$ cat src/rtl/logic_unit_acc.sv
// Registered WIDTH-bit logic unit with valid/ready handshake and a multi-beat reduce mode.
// Optional o_par output (registered parity of o) is enabled by defining LOGIC_PARITY_EN.
module logic_unit_acc #(
  parameter int WIDTH   = 8,
  parameter int BEATS_W = 4
) (
  input  logic               clk,
  input  logic               reset_n,
  input  logic               in_valid,
  output logic               in_ready,
  input  logic [2:0]         op,
  input  logic               reduce,
  input  logic [BEATS_W-1:0] len,
  input  logic [WIDTH-1:0]   i0,
  input  logic [WIDTH-1:0]   i1,
  input  logic [WIDTH-1:0]   sel,
  output logic               out_valid,
  input  logic               out_ready,
  output logic [WIDTH-1:0]   o
`ifdef LOGIC_PARITY_EN
  ,
  output logic               o_par
`endif
);

  typedef enum logic {S_IDLE = 1'b0, S_ACC = 1'b1} state_t;

  state_t             r_state;
  state_t             w_state_nxt;
  logic               r_out_valid;
  logic [WIDTH-1:0]   r_o;
  logic [WIDTH-1:0]   r_acc;
  logic [BEATS_W-1:0] r_cnt;
  logic [BEATS_W-1:0] r_len;
  logic [2:0]         r_op;

  logic               w_accept;
  logic               w_load;
  logic [WIDTH-1:0]   w_o_nxt;
  logic               w_acc_load;
  logic [WIDTH-1:0]   w_acc_nxt;
  logic [BEATS_W-1:0] w_cnt_nxt;
  logic               w_latch;
  logic [WIDTH-1:0]   w_fold;

  // base op selected by op mod 3: AND, OR, XOR
  function automatic logic [WIDTH-1:0] base_f(input logic [2:0] f_op,
                                               input logic [WIDTH-1:0] a,
                                               input logic [WIDTH-1:0] b);
    logic [WIDTH-1:0] res;
    case (f_op)
      3'd0, 3'd3: res = a & b;
      3'd1, 3'd4: res = a | b;
      default:    res = a ^ b;
    endcase
    return res;
  endfunction

  function automatic logic [WIDTH-1:0] logic_f(input logic [2:0] f_op,
                                                input logic [WIDTH-1:0] a,
                                                input logic [WIDTH-1:0] b,
                                                input logic [WIDTH-1:0] s);
    logic [WIDTH-1:0] res;
    case (f_op)
      3'd6:    res = ~a;
      3'd7:    res = (s & b) | (~s & a);
      3'd3,
      3'd4,
      3'd5:    res = ~base_f(f_op, a, b);
      default: res = base_f(f_op, a, b);
    endcase
    return res;
  endfunction

  assign in_ready  = !r_out_valid | out_ready;
  assign w_accept  = in_valid & in_ready;
  assign out_valid = r_out_valid;
  assign o         = r_o;
  assign w_fold    = base_f(r_op, r_acc, i0);

  always_comb begin
    w_state_nxt = r_state;
    w_load      = 1'b0;
    w_o_nxt     = r_o;
    w_acc_load  = 1'b0;
    w_acc_nxt   = r_acc;
    w_cnt_nxt   = r_cnt;
    w_latch     = 1'b0;
    if (w_accept) begin
      if (r_state == S_IDLE) begin
        if (reduce && (op <= 3'd5)) begin
          w_latch    = 1'b1;
          w_acc_load = 1'b1;
          w_acc_nxt  = base_f(op, i0, i1);
          w_cnt_nxt  = '0;
          if (len == '0) begin
            // one-beat stream: result is simply the single op on (i0,i1)
            w_load  = 1'b1;
            w_o_nxt = logic_f(op, i0, i1, sel);
          end else begin
            w_state_nxt = S_ACC;
          end
        end else begin
          w_load  = 1'b1;
          w_o_nxt = logic_f(op, i0, i1, sel);
        end
      end else begin
        w_acc_load = 1'b1;
        w_acc_nxt  = w_fold;
        w_cnt_nxt  = r_cnt + 1'b1;
        if (r_cnt == r_len - 1'b1) begin
          w_load      = 1'b1;
          w_o_nxt     = (r_op >= 3'd3) ? ~w_fold : w_fold;
          w_state_nxt = S_IDLE;
        end
      end
    end
  end

  always_ff @(posedge clk or negedge reset_n) begin
    if (!reset_n) r_state <= S_IDLE;
    else          r_state <= w_state_nxt;
  end

  always_ff @(posedge clk or negedge reset_n) begin
    if (!reset_n) begin
      r_out_valid <= 1'b0;
      r_o         <= '0;
      r_acc       <= '0;
      r_cnt       <= '0;
      r_len       <= '0;
      r_op        <= '0;
    end else begin
      if (w_load)            r_out_valid <= 1'b1;
      else if (out_ready)    r_out_valid <= 1'b0;
      if (w_load)            r_o         <= w_o_nxt;
      if (w_acc_load) begin
        r_acc <= w_acc_nxt;
        r_cnt <= w_cnt_nxt;
      end
      if (w_latch) begin
        r_op  <= op;
        r_len <= len;
      end
    end
  end

`ifdef LOGIC_PARITY_EN
  logic r_par;
  always_ff @(posedge clk or negedge reset_n) begin
    if (!reset_n)    r_par <= 1'b0;
    else if (w_load) r_par <= ^w_o_nxt;
  end
  assign o_par = r_par;
`endif

endmodule

$ cat config.mk
export PLATFORM = ihp-sg13g2
export DESIGN_NAME = logic_unit_acc
export DESIGN_NICKNAME = d
export VERILOG_FILES = /design/src/rtl/logic_unit_acc.sv
export SDC_FILE = /design/constraint.sdc
export NUM_CORES = 1
export LEC_CHECK = 0
export ABC_CLOCK_PERIOD_IN_PS = 1800
export BUFFER_PORTS_ARGS = -buffer_cell sg13g2_buf_4
export CAP_MARGIN = 30
export CORE_MARGIN = 20
export CORE_UTILIZATION = 45
export CTS_CLUSTER_SIZE = 8
export DETAILED_ROUTE_END_ITERATION = 12
export GPL_TIMING_DRIVEN = 1
export PLACE_DENSITY = 0.68
export SLEW_MARGIN = 20
export SYNTH_ARGS = -nofsm -noshare
export SYNTH_HDL_FRONTEND = slang
export SYNTH_SLANG_ARGS = --single-unit
export TNS_END_PERCENT = 50
$ cat constraint.sdc
create_clock -name clk -period 1.8 [get_ports clk]
set_clock_uncertainty 0.15 [all_clocks]
set_input_delay 0.36 -clock clk [delete_from_list [all_inputs] [get_ports clk]]
set_output_delay 0.36 -clock clk [all_outputs]
set_load 0.005 [all_outputs]
## After elaboration in Yosys (flattened, before gate mapping)

Cells that the tools add are included.

- Input bits: 36
- Word-level logic and storage cells: 90
- Output and inout port bits: 10
- Flip-flop bits (word level): 29

- Bitwise gates (word level): 16
- Equal/unequal tests: 12
- Muxes and demuxes: 37
- Reductions and logical operators: 14
- Order comparisons: 2
- Add/subtract/negate cells: 2

Operator list:

| operator | count |
|---|---|
| 8-bit 2-to-1 mux | 15 |
| 8-bit case mux with 3 select lines | 2 |
| 8-bit inverter | 5 |
| 8-bit AND | 4 |
| 8-bit case mux with 2 select lines | 2 |
| 8-bit OR | 3 |
| 1-bit 2-to-1 mux | 16 |
| 8-bit XOR | 2 |
| 3-bit equality test, second input constant | 5 |
| 4-bit 2-to-1 mux | 2 |
| 2-bit OR reduction | 4 |
| 3-bit by 1-bit equality test with 1-bit output, second input constant | 2 |
| 3-bit by 2-bit equality test with 1-bit output, second input constant | 2 |
| 3-bit zero test | 2 |
| 4-bit by 1-bit adder with 4-bit output, second input constant | 1 |
| 4-bit equality test | 1 |
| 4-bit zero test | 1 |
| 4-bit AND reduction | 1 |
| 2-bit nonzero test | 2 |
| 4-bit by 1-bit subtractor with 4-bit output, second input constant | 1 |
| 3-bit by 2-bit greater-or-equal comparator with 1-bit output, second input constant | 1 |
| 3-bit less-or-equal comparator, second input constant | 1 |
| 3-bit by 2-bit inequality test with 1-bit output, second input constant | 1 |
| 3-bit AND reduction | 1 |
| 6 further kinds | 6 |

## Logic depth before layout (Yosys ltp)

Gate-level depths: netlist of run 1.

- Word-level depth: 13
- Gate-level depth with buffers: 8

## Least setup slack after synthesis of run 1

OpenSTA, ideal clock, no wires.

- Path kind: input to register
- Start point: input port op[1]
- End point: register r_o[5] (netlist: o[5])
- Data arrival time: 1.075 ns
- Cell stages on the path: 7
- Path slack: 0.453 ns
- Required time: 1.528 ns
- Buffers on the path: 3
- Library setup time: 0.122 ns
- Path through: buf_4 -> buf_4 -> buf_2 -> nor3_1 -> nor4_1 -> a221oi_1 -> mux2_1

- Word-level cells in the longest chain between the ends: 13
- Elaborated cells between the ends (all ways): 33
- Those cells by class: order compare (1); eq/ne (7); mux (17); bitwise (2); reduce/logical (6)

RTL lines:

| what | RTL line | text |
|---|---|---|
| start, declared | 11 | `input logic [2:0] op,` |
| 3-bit by 1-bit equality test with 1-bit output (tied with other cells) | 51 | `case (f_op)` |
| 2-bit OR reduction | 51 |  |
| 8-bit case mux with 2 select lines | 51 |  |
| 8-bit 2-to-1 mux | 64 | `case (f_op)` |
| 8-bit 2-to-1 mux | 96 | `if (len == '0) begin` |
| 8-bit 2-to-1 mux | 91 | `if (reduce && (op <= 3'd5)) begin` |
| 8-bit 2-to-1 mux | 90 | `if (r_state == S_IDLE) begin` |
| 8-bit 2-to-1 mux | 89 | `if (w_accept) begin` |
| 8-bit inverter | 69 | `3'd5: res = ~base_f(f_op, a, b);` |
| 8-bit case mux with 3 select lines | 64 |  |
| 8-bit 2-to-1 mux | 96 |  |
| 8-bit 2-to-1 mux | 91 |  |
| 8-bit 2-to-1 mux | 90 |  |
| end signal, assigned | 136 | `if (w_load) r_o <= w_o_nxt;` |
| end, declared | 31 | `logic [WIDTH-1:0] r_o;` |

Parallel ways exist; a longest one is shown, timed or not. The select of a mux whose other input is x is not followed.
A chain may end at the register's enable or synchronous reset.

## Worst setup path after layout of run 1

- Start point: register r_cnt[3]
- End point: register r_o[0] (netlist: o[0])

- Word-level cells in the longest chain between the ends: 5
- Elaborated cells between the ends (all ways): 6
- Those cells by class: eq/ne (2); mux (3); reduce/logical (1)

RTL lines:

| what | RTL line | text |
|---|---|---|
| start, declared | 33 | `logic [BEATS_W-1:0] r_cnt;` |
| start signal, assigned | 139 | `r_cnt <= w_cnt_nxt;` |
| 4-bit equality test * | 111 | `if (r_cnt == r_len - 1'b1) begin` |
| 1-bit 2-to-1 mux | 111 |  |
| 1-bit 2-to-1 mux | 90 |  |
| 1-bit 2-to-1 mux | 89 |  |
| 4-bit AND reduction (no line) * | -- |  |

Every way passes the cells marked *; elsewhere a longest branch is shown, timed or not.

==> metrics.txt, run 1 <==
# TYPE chip_impl_metric gauge
chip_impl_metric{name="layout.nets",unit=""} 440
chip_impl_metric{name="grt_first_pass_wirelength",unit="um"} 16000
chip_impl_info{name="hold_path_class",value="flop to flop"} 1
chip_impl_metric{name="final.setup.tns",unit="ns"} 0
chip_impl_metric{name="drt_first_pass_iters",unit=""} 5
chip_impl_metric{name="power_per_cell_area",unit="nW/um^2"} 610
chip_impl_metric{name="hold_ws",unit="ns"} 0.170
chip_impl_metric{name="fanout_violations",unit=""} 0
chip_impl_metric{name="tritoncts.num_buffers",unit=""} 9
chip_impl_metric{name="clock.fmax",unit="MHz"} 639
chip_impl_info{name="rr_startpoint",value="r_cnt[3]"} 1
chip_impl_metric{name="shortest_clock_period_the_worst_path_allows_after_layout",unit="ns"} 1.56
chip_impl_metric{name="io-pin-count",unit=""} 46
chip_impl_info{name="min_delay_startpoint",value="o[2]"} 1
chip_impl_metric{name="wl",unit="um"} 9680
chip_impl_info{name="cts-root-buf",value="sg13g2_buf_4"} 1
chip_impl_metric{name="area_of_the_mapped_netlist",unit="um^2"} 4580
chip_impl_metric{name="path_buf_inv",unit=""} 1
chip_impl_metric{name="syn_inst",unit=""} 336
chip_impl_metric{name="route.antenna.remaining_nets",unit=""} 0
chip_impl_metric{name="post-dp-hpwl",unit="um"} 8040
chip_impl_metric{name="post_drt_wl_per_cell",unit="um"} 23.9
chip_impl_metric{name="tritoncts_sinks",unit=""} 29
chip_impl_metric{name="worst-endpoint-arrival",unit="ns"} 1.52
chip_impl_metric{name="drv_cap",unit=""} 0
chip_impl_info{name="crit_path_top_delay_cell",value="sg13g2_buf_1"} 1
chip_impl_info{name="yosysTopAreaCell",value="sg13g2_dfrbpq_1"} 1
chip_impl_info{name="critical_path_sink_type",value="flop"} 1
chip_impl_info{name="startpoint_type",value="flop"} 1
chip_impl_metric{name="cts_buffer_depth",unit=""} 2
chip_impl_info{name="worst_setup_path_startpoint",value="r_cnt[3]"} 1
chip_impl_metric{name="total_power",unit="mW"} 3.31
chip_impl_metric{name="io_buffers",unit=""} 45
chip_impl_metric{name="number_of_drc_markers_after_the_initial_detailed_route_iteration",unit=""} 146
chip_impl_metric{name="final.setup.worst_slack",unit="ns"} 0.235
chip_impl_metric{name="final.period_utilization",unit=""} 0.869
chip_impl_info{name="timing.critical_path.max_delay_family",value="multiplexers"} 1
chip_impl_metric{name="gp_congestion",unit=""} 0.507
chip_impl_info{name="cts_tree",value="built"} 1
chip_impl_metric{name="ctsHtreeMaxLevel",unit=""} 3
chip_impl_metric{name="critical_path_peak_fanout",unit=""} 8
chip_impl_info{name="cell_by_cell_listing_of_the_critical_path",value="xnor2_1 -> mux2_1 -> o21ai_1 -> a21oi_1 -> nor3_2 -> buf_1 -> mux2_1"} 1
chip_impl_info{name="timing_worst_setup_path_type",value="flop to flop"} 1
chip_impl_metric{name="final_setup_violation_count",unit=""} 0
chip_impl_info{name="synth.top_cells.by_area",value="sg13g2_dfrbpq_1, sg13g2_mux2_1, sg13g2_o21ai_1"} 1
chip_impl_metric{name="post_synth_top_area_share",unit=""} 0.311
chip_impl_metric{name="syn-mean-instance-area",unit="um^2"} 13.6
chip_impl_metric{name="cts_post_setup_buffers_inserted",unit=""} 0
chip_impl_metric{name="die_area",unit="um^2"} 19800
chip_impl_metric{name="syn_nets",unit=""} 372
chip_impl_metric{name="dr_vias_cell",unit=""} 6.42
chip_impl_info{name="critPathMostFrequentCell",value="sg13g2_mux2_1"} 1
chip_impl_metric{name="antenna_found_initial",unit=""} 0
chip_impl_metric{name="die_width",unit="um"} 141
chip_impl_metric{name="seq_area_frac_synth",unit=""} 0.311
chip_impl_metric{name="timing_worst_slew_pin_value",unit="ns"} 0.262
chip_impl_info{name="prevailing_post_synth_register_cell",value="sg13g2_dfrbpq_1"} 1
chip_impl_metric{name="route.detailed.drc",unit=""} 0
chip_impl_metric{name="grt_remaining_overflow",unit=""} 0
chip_impl_metric{name="timing_max_transition_violations_final",unit=""} 0
chip_impl_metric{name="grt_pass1_vias",unit=""} 2718
chip_impl_metric{name="grt_start_max_net_pins",unit=""} 9
chip_impl_metric{name="dr_total_vias",unit=""} 2600
chip_impl_metric{name="crit_path_max_incr_delay",unit="ns"} 0.23
chip_impl_metric{name="leakage",unit="nW"} 280
chip_impl_metric{name="tapcell.inserted",unit=""} 0
chip_impl_metric{name="netlist-cell-type-count",unit=""} 32
chip_impl_info{name="final_cell_mix",value="sg13g2_buf_4, sg13g2_o21ai_1, sg13g2_a21oi_1, sg13g2_buf_1, sg13g2_mux2_1"} 1
chip_impl_metric{name="dpl_worst_slack",unit="ns"} 0.185
chip_impl_metric{name="fp.coreArea",unit="um^2"} 9480
chip_impl_metric{name="syn2layout_area_growth",unit="%"} 18.5
chip_impl_metric{name="max_slew_headroom_at_the_worst_pin",unit=""} 0.895
chip_impl_info{name="layout_commonest_cell",value="sg13g2_buf_4"} 1
chip_impl_metric{name="placement_rows",unit=""} 25
chip_impl_metric{name="insertion_delay",unit="ns"} 0.22
chip_impl_metric{name="hold_viol_final",unit=""} 0
chip_impl_info{name="setup_repair_after_global_routing_missed_its_margin",value="false"} 1
chip_impl_metric{name="number_of_synthesized_register_bits",unit=""} 29
chip_impl_metric{name="grtUsageTotal",unit=""} 0.0712
chip_impl_metric{name="resized_gates_after_cts",unit=""} 0
chip_impl_metric{name="clk_pin_slew_worst_paths",unit="ns"} 0.04
chip_impl_metric{name="hold_buf_cts",unit=""} 0
chip_impl_info{name="status",value="finished, final reports clean"} 1
chip_impl_metric{name="irDropWorstVdd",unit="mV"} 5.52
chip_impl_metric{name="finish.cell_count_without_fillers",unit=""} 405
chip_impl_metric{name="antenna-diode-count",unit=""} 0
chip_impl_metric{name="synth.yosys.warnings",unit=""} 1
chip_impl_metric{name="chipHeight",unit="um"} 141
chip_impl_metric{name="fraction_of_final_layout_cells_with_drive_strength_greater_than_1",unit=""} 0.151
chip_impl_metric{name="place.detailed.instances",unit=""} 393
chip_impl_metric{name="crit_required",unit="ns"} 1.75
chip_impl_metric{name="floorplan.initialDensity",unit=""} 0.483
-- layer usage --
| layer | GRT usage | wire (um) | up-vias |
|---|---|---|---|
| Metal5 | 0 | 0 | - |
| Metal4 | 0 | 375 | 0 |
| Metal3 | 0.121 | 4570 | 66 |
| Metal2 | 0.169 | 4730 | 1182 |
| Metal1 | - | - | 1352 |
-- flip-flops by register name, summed over array words and instances, names as in the netlist --
| name | count |
|---|---|
| r_len | 4 |
| r_op | 3 |
| r_acc | 8 |
| o | 8 |
| r_cnt | 4 |
| r_state | 1 |
| out_valid | 1 |
-- power breakdown --
part	switching, mW	internal [mW]
logic	0.709	0.751
clock network	0.154	0.187
registers	0.188	1.32
-- cells in the mapped netlist (all sizes together), types with 8 or more instances --
cell / number
nor2: 24
a22oi: 14
nand2: 25
dfrbpq: 29
a221oi: 8
and2: 19
o21ai: 42
buf: 23
or2: 9
inv: 10
xnor2: 9
nand2b: 10
nor3: 23
mux2: 32
a21oi: 39
-- kinds of logic (layout without fill, tap and decap cells) --
family,after synthesis,count (layout),synth area share
AO/OA/AOI/OAI,107,107,0.231
buffers and inverters,33,102,0.0579
flip-flops,29,29,0.311
AND/OR/NAND/NOR,122,122,0.232
multiplexers,32,32,0.127
XOR/XNOR,13,13,0.0412
-- final timing paths --
check	cells past startpoint	slack, ns	endpoint
hold reg to reg	1	0.17	o[2]
max in group asynchronous	2	1.02	o[7]
hold / removal	1	0.17	o[2]
min in group asynchronous	1	0.18	r_cnt[2]
setup reg to reg	7	0.24	o[0]
setup / recovery	7	0.24	o[0]
-- per-stage QoR --
step | cell area, um^2 | util
after floorplan | 4580 | -
final | 5420 | 0.572
after CTS | 5420 | 0.572
after detailed placement | 5280 | 0.557
after global placement | 5280 | 0.557
after global routing | 5420 | 0.572
-- final cells by class --
cell class                 instances  area, um^2
clock buffer                       9         131
clock inverter                     3        16.3
fill                             559        4060
inverter                          10        54.4
multi-input combinational        274        2890
sequential                        29        1420
timing repair buffer              80         911
Power figures use the tool's default switching activity.
==> run 2: changes to the inputs <==
--- a/config.mk
+++ b/config.mk
@@ -13,7 +13,7 @@
 export CTS_CLUSTER_SIZE = 8
 export DETAILED_ROUTE_END_ITERATION = 12
 export GPL_TIMING_DRIVEN = 1
-export PLACE_DENSITY = 0.68
+export PLACE_DENSITY = 0.73
 export SLEW_MARGIN = 20
 export SYNTH_ARGS = -nofsm -noshare
 export SYNTH_HDL_FRONTEND = slang
==> run 2 against run 1 <==
Compared with the run above: first-iteration DRC count grew 52%; non-clock buffer count decreased by 2; power increased by 0.90%; clock power is 3% higher; largest power group unchanged; highest routed layer is now Metal5.
==> metrics.txt, run 2 (same netlist as run 1, synthesis figures left out) <==
# TYPE chip_impl_metric gauge
chip_impl_metric{name="cts_buffer_depth",unit=""} 2
chip_impl_metric{name="cts_post_setup_buffers_inserted",unit=""} 0
chip_impl_metric{name="timing_worst_slew_pin_value",unit="ns"} 0.445
chip_impl_metric{name="final.period_utilization",unit=""} 0.857
chip_impl_info{name="layout_commonest_cell",value="sg13g2_buf_4"} 1
chip_impl_metric{name="power_per_cell_area",unit="nW/um^2"} 617
chip_impl_metric{name="route.antenna.remaining_nets",unit=""} 0
chip_impl_metric{name="post-dp-hpwl",unit="um"} 8220
chip_impl_metric{name="critical_path_peak_fanout",unit=""} 8
chip_impl_info{name="setup_repair_after_global_routing_missed_its_margin",value="false"} 1
chip_impl_metric{name="dr_vias_cell",unit=""} 6.38
chip_impl_metric{name="die_area",unit="um^2"} 19800
chip_impl_metric{name="post_drt_wl_per_cell",unit="um"} 25.2
chip_impl_metric{name="grt_pass1_vias",unit=""} 2507
chip_impl_metric{name="worst-endpoint-arrival",unit="ns"} 1.49
chip_impl_metric{name="ff_latch_area",unit="um^2"} 1420
chip_impl_metric{name="fanout_violations",unit=""} 0
chip_impl_metric{name="final_setup_violation_count",unit=""} 0
chip_impl_metric{name="detailroute.wirelength.metal4",unit="um"} 488
chip_impl_metric{name="fp.coreArea",unit="um^2"} 9480
chip_impl_metric{name="crit_required",unit="ns"} 1.75
chip_impl_metric{name="metal3_wirelength",unit="um"} 4450
chip_impl_info{name="timing_worst_setup_path_type",value="flop to flop"} 1
chip_impl_metric{name="wl",unit="um"} 10200
chip_impl_metric{name="multi_input_combinational_cell_area",unit="um^2"} 2890
chip_impl_metric{name="insertion_delay",unit="ns"} 0.22
chip_impl_metric{name="clk_pin_slew_worst_paths",unit="ns"} 0.04
chip_impl_info{name="startpoint_type",value="flop"} 1
chip_impl_metric{name="finish.cell_count_without_fillers",unit=""} 403
chip_impl_metric{name="layout.nets",unit=""} 438
chip_impl_metric{name="resized_gates_after_cts",unit=""} 0
chip_impl_metric{name="antenna_found_initial",unit=""} 0
chip_impl_metric{name="fraction_of_final_layout_cells_with_drive_strength_greater_than_1",unit=""} 0.154
chip_impl_metric{name="shortest_clock_period_the_worst_path_allows_after_layout",unit="ns"} 1.54
chip_impl_metric{name="gp_congestion",unit=""} 0.505
chip_impl_metric{name="grt_remaining_overflow",unit=""} 0
chip_impl_metric{name="drv_cap",unit=""} 0
chip_impl_info{name="hold_path_class",value="flop to flop"} 1
chip_impl_info{name="status",value="finished, final reports clean"} 1
chip_impl_metric{name="hold_viol_final",unit=""} 0
chip_impl_metric{name="tritoncts_sinks",unit=""} 29
chip_impl_info{name="critical_path_sink_type",value="flop"} 1
chip_impl_metric{name="placement_rows",unit=""} 25
chip_impl_metric{name="hold_ws",unit="ns"} 0.170
chip_impl_metric{name="fillerInstances",unit=""} 546
chip_impl_metric{name="antenna-diode-count",unit=""} 0
chip_impl_metric{name="place.detailed.instances",unit=""} 391
chip_impl_metric{name="grt_start_max_net_pins",unit=""} 9
chip_impl_metric{name="ctsHtreeMaxLevel",unit=""} 3
chip_impl_metric{name="postLayoutCellArea",unit="um^2"} 5410
chip_impl_metric{name="drt_first_pass_iters",unit=""} 4
chip_impl_metric{name="grt_first_pass_wirelength",unit="um"} 16500
chip_impl_metric{name="dr_total_vias",unit=""} 2570
chip_impl_metric{name="floorplan.initialDensity",unit=""} 0.483
chip_impl_info{name="maxUsedRoutingLayer",value="Metal5"} 1
chip_impl_metric{name="grtUsageTotal",unit=""} 0.0737
chip_impl_metric{name="postPlaceCellArea",unit="um^2"} 5260
chip_impl_metric{name="number_of_drc_markers_after_the_initial_detailed_route_iteration",unit=""} 222
chip_impl_metric{name="irDropWorstVdd",unit="mV"} 4.69
chip_impl_metric{name="tapcell.inserted",unit=""} 0
chip_impl_metric{name="total_power",unit="mW"} 3.34
chip_impl_metric{name="routedLengthmetal2",unit="um"} 5200
chip_impl_metric{name="hold_buf_cts",unit=""} 0
chip_impl_metric{name="route.detailed.drc",unit=""} 0
chip_impl_metric{name="syn2layout_area_growth",unit="%"} 18.2
chip_impl_metric{name="io_buffers",unit=""} 45
chip_impl_metric{name="io-pin-count",unit=""} 46
chip_impl_metric{name="chipHeight",unit="um"} 141
chip_impl_metric{name="timing_max_transition_violations_final",unit=""} 0
chip_impl_info{name="cts-root-buf",value="sg13g2_buf_4"} 1
chip_impl_metric{name="tritoncts.num_buffers",unit=""} 9
chip_impl_metric{name="max_slew_headroom_at_the_worst_pin",unit=""} 0.822
chip_impl_metric{name="leakage",unit="nW"} 283
chip_impl_info{name="final_cell_mix",value="sg13g2_buf_4, sg13g2_o21ai_1, sg13g2_a21oi_1, sg13g2_mux2_1, sg13g2_buf_1"} 1
chip_impl_metric{name="die_width",unit="um"} 141
chip_impl_metric{name="final.setup.tns",unit="ns"} 0
chip_impl_metric{name="clock.fmax",unit="MHz"} 648
chip_impl_info{name="cts_tree",value="built"} 1
-- run 2: path summary, 6_finish.rpt --
path	startpoint	end	slack [ns]	depth (start not counted)
min reg2reg	o[4]	o[4]	0.17	1
min	o[4]	o[4]	0.17	1
max	r_cnt[3]	o[5]	0.26	7
min in group asynchronous	reset_n	r_len[1]	0.21	1
max reg2reg	r_cnt[3]	o[5]	0.26	7
max in group asynchronous	reset_n	o[4]	0.98	2
-- run 2: power breakdown --
| group | internal [mW] | switching, mW | total, mW |
|---|---|---|---|
| logic | 0.751 | 0.724 | 1.47 |
| clock network | 0.188 | 0.164 | 0.352 |
| registers | 1.32 | 0.193 | 1.51 |
-- run 2: cell type report --
type	count	share of cell area
clock buffers	9	0.0241
repair buffers	78	0.166
inverters	10	0.0101
flip-flops and latches	29	0.263
clock inverters	3	0.00302
multi-input cells	274	0.534
-- run 2: metrics by stage --
stage                      util  setup WS, ns
after global placement    0.555         0.204
final                     0.571         0.257
after floorplan               -         0.453
after CTS                 0.571         0.260
after detailed placement  0.555         0.171
after global routing      0.571         0.148
-- run 2: worst max-delay path: stages, from the launching register on --
cell and delay, ns:
sg13g2_dfrbpq_1 0.22, sg13g2_xnor2_1 0.13, sg13g2_mux2_1 0.18, sg13g2_o21ai_1 0.13
sg13g2_a21oi_1 0.10, sg13g2_nor3_2 0.15, sg13g2_buf_2 0.18, sg13g2_mux2_1 0.18
-- run 2: routing by layer --
| layer | GRT usage | vias up |
|---|---|---|
| Metal1 | - | 1346 |
| Metal2 | 0.190 | 1122 |
| Metal3 | 0.115 | 100 |
| Metal4 | 0 | 2 |
| Metal5 | 0 | - |
==> run 3: changes to the inputs <==
--- a/config.mk
+++ b/config.mk
@@ -6,15 +6,14 @@
 export NUM_CORES = 1
 export LEC_CHECK = 0
 export ABC_CLOCK_PERIOD_IN_PS = 1800
-export BUFFER_PORTS_ARGS = -buffer_cell sg13g2_buf_4
 export CAP_MARGIN = 30
-export CORE_MARGIN = 20
 export CORE_UTILIZATION = 45
 export CTS_CLUSTER_SIZE = 8
 export DETAILED_ROUTE_END_ITERATION = 12
+export DONT_BUFFER_PORTS = 1
 export GPL_TIMING_DRIVEN = 1
-export PLACE_DENSITY = 0.73
-export SLEW_MARGIN = 20
+export PLACE_DENSITY = 0.67
+export SLEW_MARGIN = 25
 export SYNTH_ARGS = -nofsm -noshare
 export SYNTH_HDL_FRONTEND = slang
 export SYNTH_SLANG_ARGS = --single-unit
==> run 3 against run 2 <==
Compared with the run above: sequential power is essentially flat; critical path depth is the same; worst hold slack lost 0.082 ns; highest routed layer is now Metal4.
==> metrics.txt, run 3 (same netlist as run 1, synthesis figures left out) <==
# TYPE chip_impl_metric gauge
chip_impl_info{name="status",value="finished, final reports clean"} 1
chip_impl_metric{name="worst-endpoint-arrival",unit="ns"} 1.48
chip_impl_metric{name="fp.coreArea",unit="um^2"} 9860
chip_impl_metric{name="floorplan.initialDensity",unit=""} 0.464
chip_impl_metric{name="io-pin-count",unit=""} 46
chip_impl_metric{name="internal-power",unit="mW"} 2.12
chip_impl_info{name="layout_commonest_cell",value="sg13g2_o21ai_1"} 1
chip_impl_info{name="cts_tree",value="built"} 1
chip_impl_metric{name="crit_path_max_incr_delay",unit="ns"} 0.22
chip_impl_metric{name="power.sequential.fraction",unit=""} 0.489
chip_impl_metric{name="io_buffers",unit=""} 0
chip_impl_metric{name="die_width",unit="um"} 136
chip_impl_metric{name="grtUsageTotal",unit=""} 0.0724
chip_impl_metric{name="timing_worst_slew_pin_value",unit="ns"} 0.289
chip_impl_metric{name="final.setup.tns",unit="ns"} 0
chip_impl_metric{name="cts_buffer_depth",unit=""} 2
chip_impl_metric{name="grt_start_max_net_pins",unit=""} 37
chip_impl_metric{name="leakage",unit="nW"} 345
chip_impl_metric{name="shortest_clock_period_the_worst_path_allows_after_layout",unit="ns"} 1.53
chip_impl_metric{name="tritoncts_sinks",unit=""} 29
chip_impl_metric{name="ff2ff_path_depth",unit=""} 7
chip_impl_metric{name="cts_post_setup_buffers_inserted",unit=""} 0
chip_impl_info{name="hold_path_class",value="input pin to async pin"} 1
chip_impl_metric{name="antenna_found_initial",unit=""} 0
chip_impl_metric{name="placement_rows",unit=""} 26
chip_impl_metric{name="total_net_switching_power",unit="uW"} 994
chip_impl_metric{name="hold_ws",unit="ns"} 0.0878
chip_impl_metric{name="fillerInstances",unit=""} 618
chip_impl_metric{name="postLayoutCellArea",unit="um^2"} 4590
chip_impl_metric{name="power_per_cell_area",unit="nW/um^2"} 678
chip_impl_metric{name="drt_first_pass_iters",unit=""} 4
chip_impl_metric{name="resized_gates_after_cts",unit=""} 0
chip_impl_info{name="crit_path_top_delay_cell",value="sg13g2_dfrbpq_1"} 1
chip_impl_metric{name="number_of_drc_markers_after_the_initial_detailed_route_iteration",unit=""} 248
chip_impl_info{name="timing_worst_setup_path_type",value="flop to flop"} 1
chip_impl_metric{name="antenna-diode-count",unit=""} 0
chip_impl_metric{name="layout.nets",unit=""} 371
chip_impl_info{name="cell_by_cell_listing_of_the_critical_path",value="xnor2_1 -> mux2_1 -> o21ai_1 -> a21oi_1 -> nor3_2 -> buf_2 -> mux2_1"} 1
chip_impl_metric{name="clock.fmax",unit="MHz"} 654
chip_impl_metric{name="chipHeight",unit="um"} 136
chip_impl_metric{name="die_area",unit="um^2"} 18500
chip_impl_metric{name="dr_total_vias",unit=""} 2388
chip_impl_metric{name="drv_cap",unit=""} 0
chip_impl_info{name="startpoint_type",value="flop"} 1
chip_impl_metric{name="max_slew_headroom_at_the_worst_pin",unit=""} 0.885
chip_impl_metric{name="proportion_of_total_power_due_to_net_switching",unit=""} 0.319
chip_impl_metric{name="final.period_utilization",unit=""} 0.850
chip_impl_metric{name="tritoncts.num_buffers",unit=""} 9
chip_impl_metric{name="insertion_delay",unit="ns"} 0.22
chip_impl_metric{name="post_drt_wl_per_cell",unit="um"} 28.6
chip_impl_info{name="cts-root-buf",value="sg13g2_buf_4"} 1
chip_impl_metric{name="p_clk_frac",unit=""} 0.113
chip_impl_metric{name="clk_pin_slew_worst_paths",unit="ns"} 0.04
chip_impl_metric{name="grt_first_pass_wirelength",unit="um"} 14800
chip_impl_metric{name="grt_pass1_vias",unit=""} 2200
chip_impl_metric{name="timing_max_transition_violations_final",unit=""} 0
chip_impl_metric{name="dr_vias_cell",unit=""} 7.11
chip_impl_metric{name="hold_viol_final",unit=""} 0
chip_impl_metric{name="tapcell.inserted",unit=""} 0
chip_impl_metric{name="route.detailed.drc",unit=""} 0
chip_impl_metric{name="comb_power_share",unit=""} 0.398
chip_impl_info{name="setup_repair_after_global_routing_missed_its_margin",value="false"} 1
chip_impl_metric{name="fraction_of_final_layout_cells_with_drive_strength_greater_than_1",unit=""} 0.0446
chip_impl_metric{name="irDropWorstVdd",unit="mV"} 5.13
chip_impl_metric{name="syn2layout_area_growth",unit="%"} 0.396
chip_impl_metric{name="postPlaceCellArea",unit="um^2"} 4450
chip_impl_metric{name="route.antenna.remaining_nets",unit=""} 0
chip_impl_metric{name="wl",unit="um"} 9620
chip_impl_metric{name="gp_congestion",unit=""} 0.471
chip_impl_info{name="final_cell_mix",value="sg13g2_o21ai_1, sg13g2_a21oi_1, sg13g2_mux2_1, sg13g2_dfrbpq_1, sg13g2_nand2_1"} 1
chip_impl_info{name="critical_path_sink_type",value="flop"} 1
chip_impl_metric{name="fanout_violations",unit=""} 0
chip_impl_metric{name="post-dp-hpwl",unit="um"} 7210
chip_impl_metric{name="critical_path_peak_fanout",unit=""} 8
chip_impl_metric{name="ctsHtreeMaxLevel",unit=""} 3
chip_impl_metric{name="crit_required",unit="ns"} 1.75
chip_impl_metric{name="grt_remaining_overflow",unit=""} 0
chip_impl_metric{name="final_setup_violation_count",unit=""} 0
chip_impl_metric{name="hold_buf_cts",unit=""} 0
chip_impl_info{name="critPathMostFrequentCell",value="sg13g2_mux2_1"} 1
-- run 3: cell count changes in the layout (fill, tap and decap cells not counted), sizes merged --
cell  before  now
buf       87   20
-- run 3: layer usage --
layer,vias up,global-route usage,wire [um]
Metal2,1103,0.181,4730
Metal3,71,0.116,4410
Metal5,-,0,0
Metal1,1214,-,-
Metal4,0,0,477
-- run 3: worst max-delay path, delay by kind of cell (launching register included) --
kind            cells  cell delay [ns]
compound gates      2             0.18
xor+xnor            1             0.14
buf+inv             1             0.19
flops               1             0.22
mux                 2             0.37
simple gates        1             0.17
-- run 3: power groups by stage --
| stage | clock (mW) | sequential [mW] | combinational (mW) |
|---|---|---|---|
| 2_1_floorplan | 0 | 1.45 | 1.05 |
| 3_3_place_gp | 0 | 1.53 | 1.22 |
| 3_5_place_dp | 0 | 1.53 | 1.23 |
| 4_1_cts | 0.357 | 1.52 | 1.24 |
| 5_1_grt | 0.387 | 1.55 | 1.37 |
| 6_report | 0.352 | 1.52 | 1.24 |
-- run 3: layout make-up --
type	count	area (um^2)	share of cell area
multi-input cells	274	2890	0.629
flip-flops and latches	29	1420	0.309
clock buffers	9	131	0.0284
repair buffers	11	81.6	0.0178
inverters	10	54.4	0.0118
clock inverters	3	16.3	0.00355
-- run 3: path summary, 6_finish.rpt --
check | start | to | slack [ns]
max | r_cnt[3] | o[2] | 0.27
min reg2reg | o[3] | o[3] | 0.18
min in group clk | op[2] | r_op[2] | 0.12
min | reset_n | o[4] | 0.09
max reg2reg | r_cnt[3] | o[2] | 0.27
max in group asynchronous | reset_n | r_op[1] | 1.38
-- run 3: metrics by stage --
step / setup slack (ns) / power (mW) / cells / utilization
after floorplan: 0.453 / 2.50 / 336 / -
after global placement: 0.196 / 2.75 / 324 / 0.451
after detailed placement: 0.223 / 2.77 / 324 / 0.451
after CTS: 0.266 / 3.13 / 336 / 0.466
after global routing: 0.160 / 3.31 / 336 / 0.466
final: 0.270 / 3.11 / 336 / 0.466
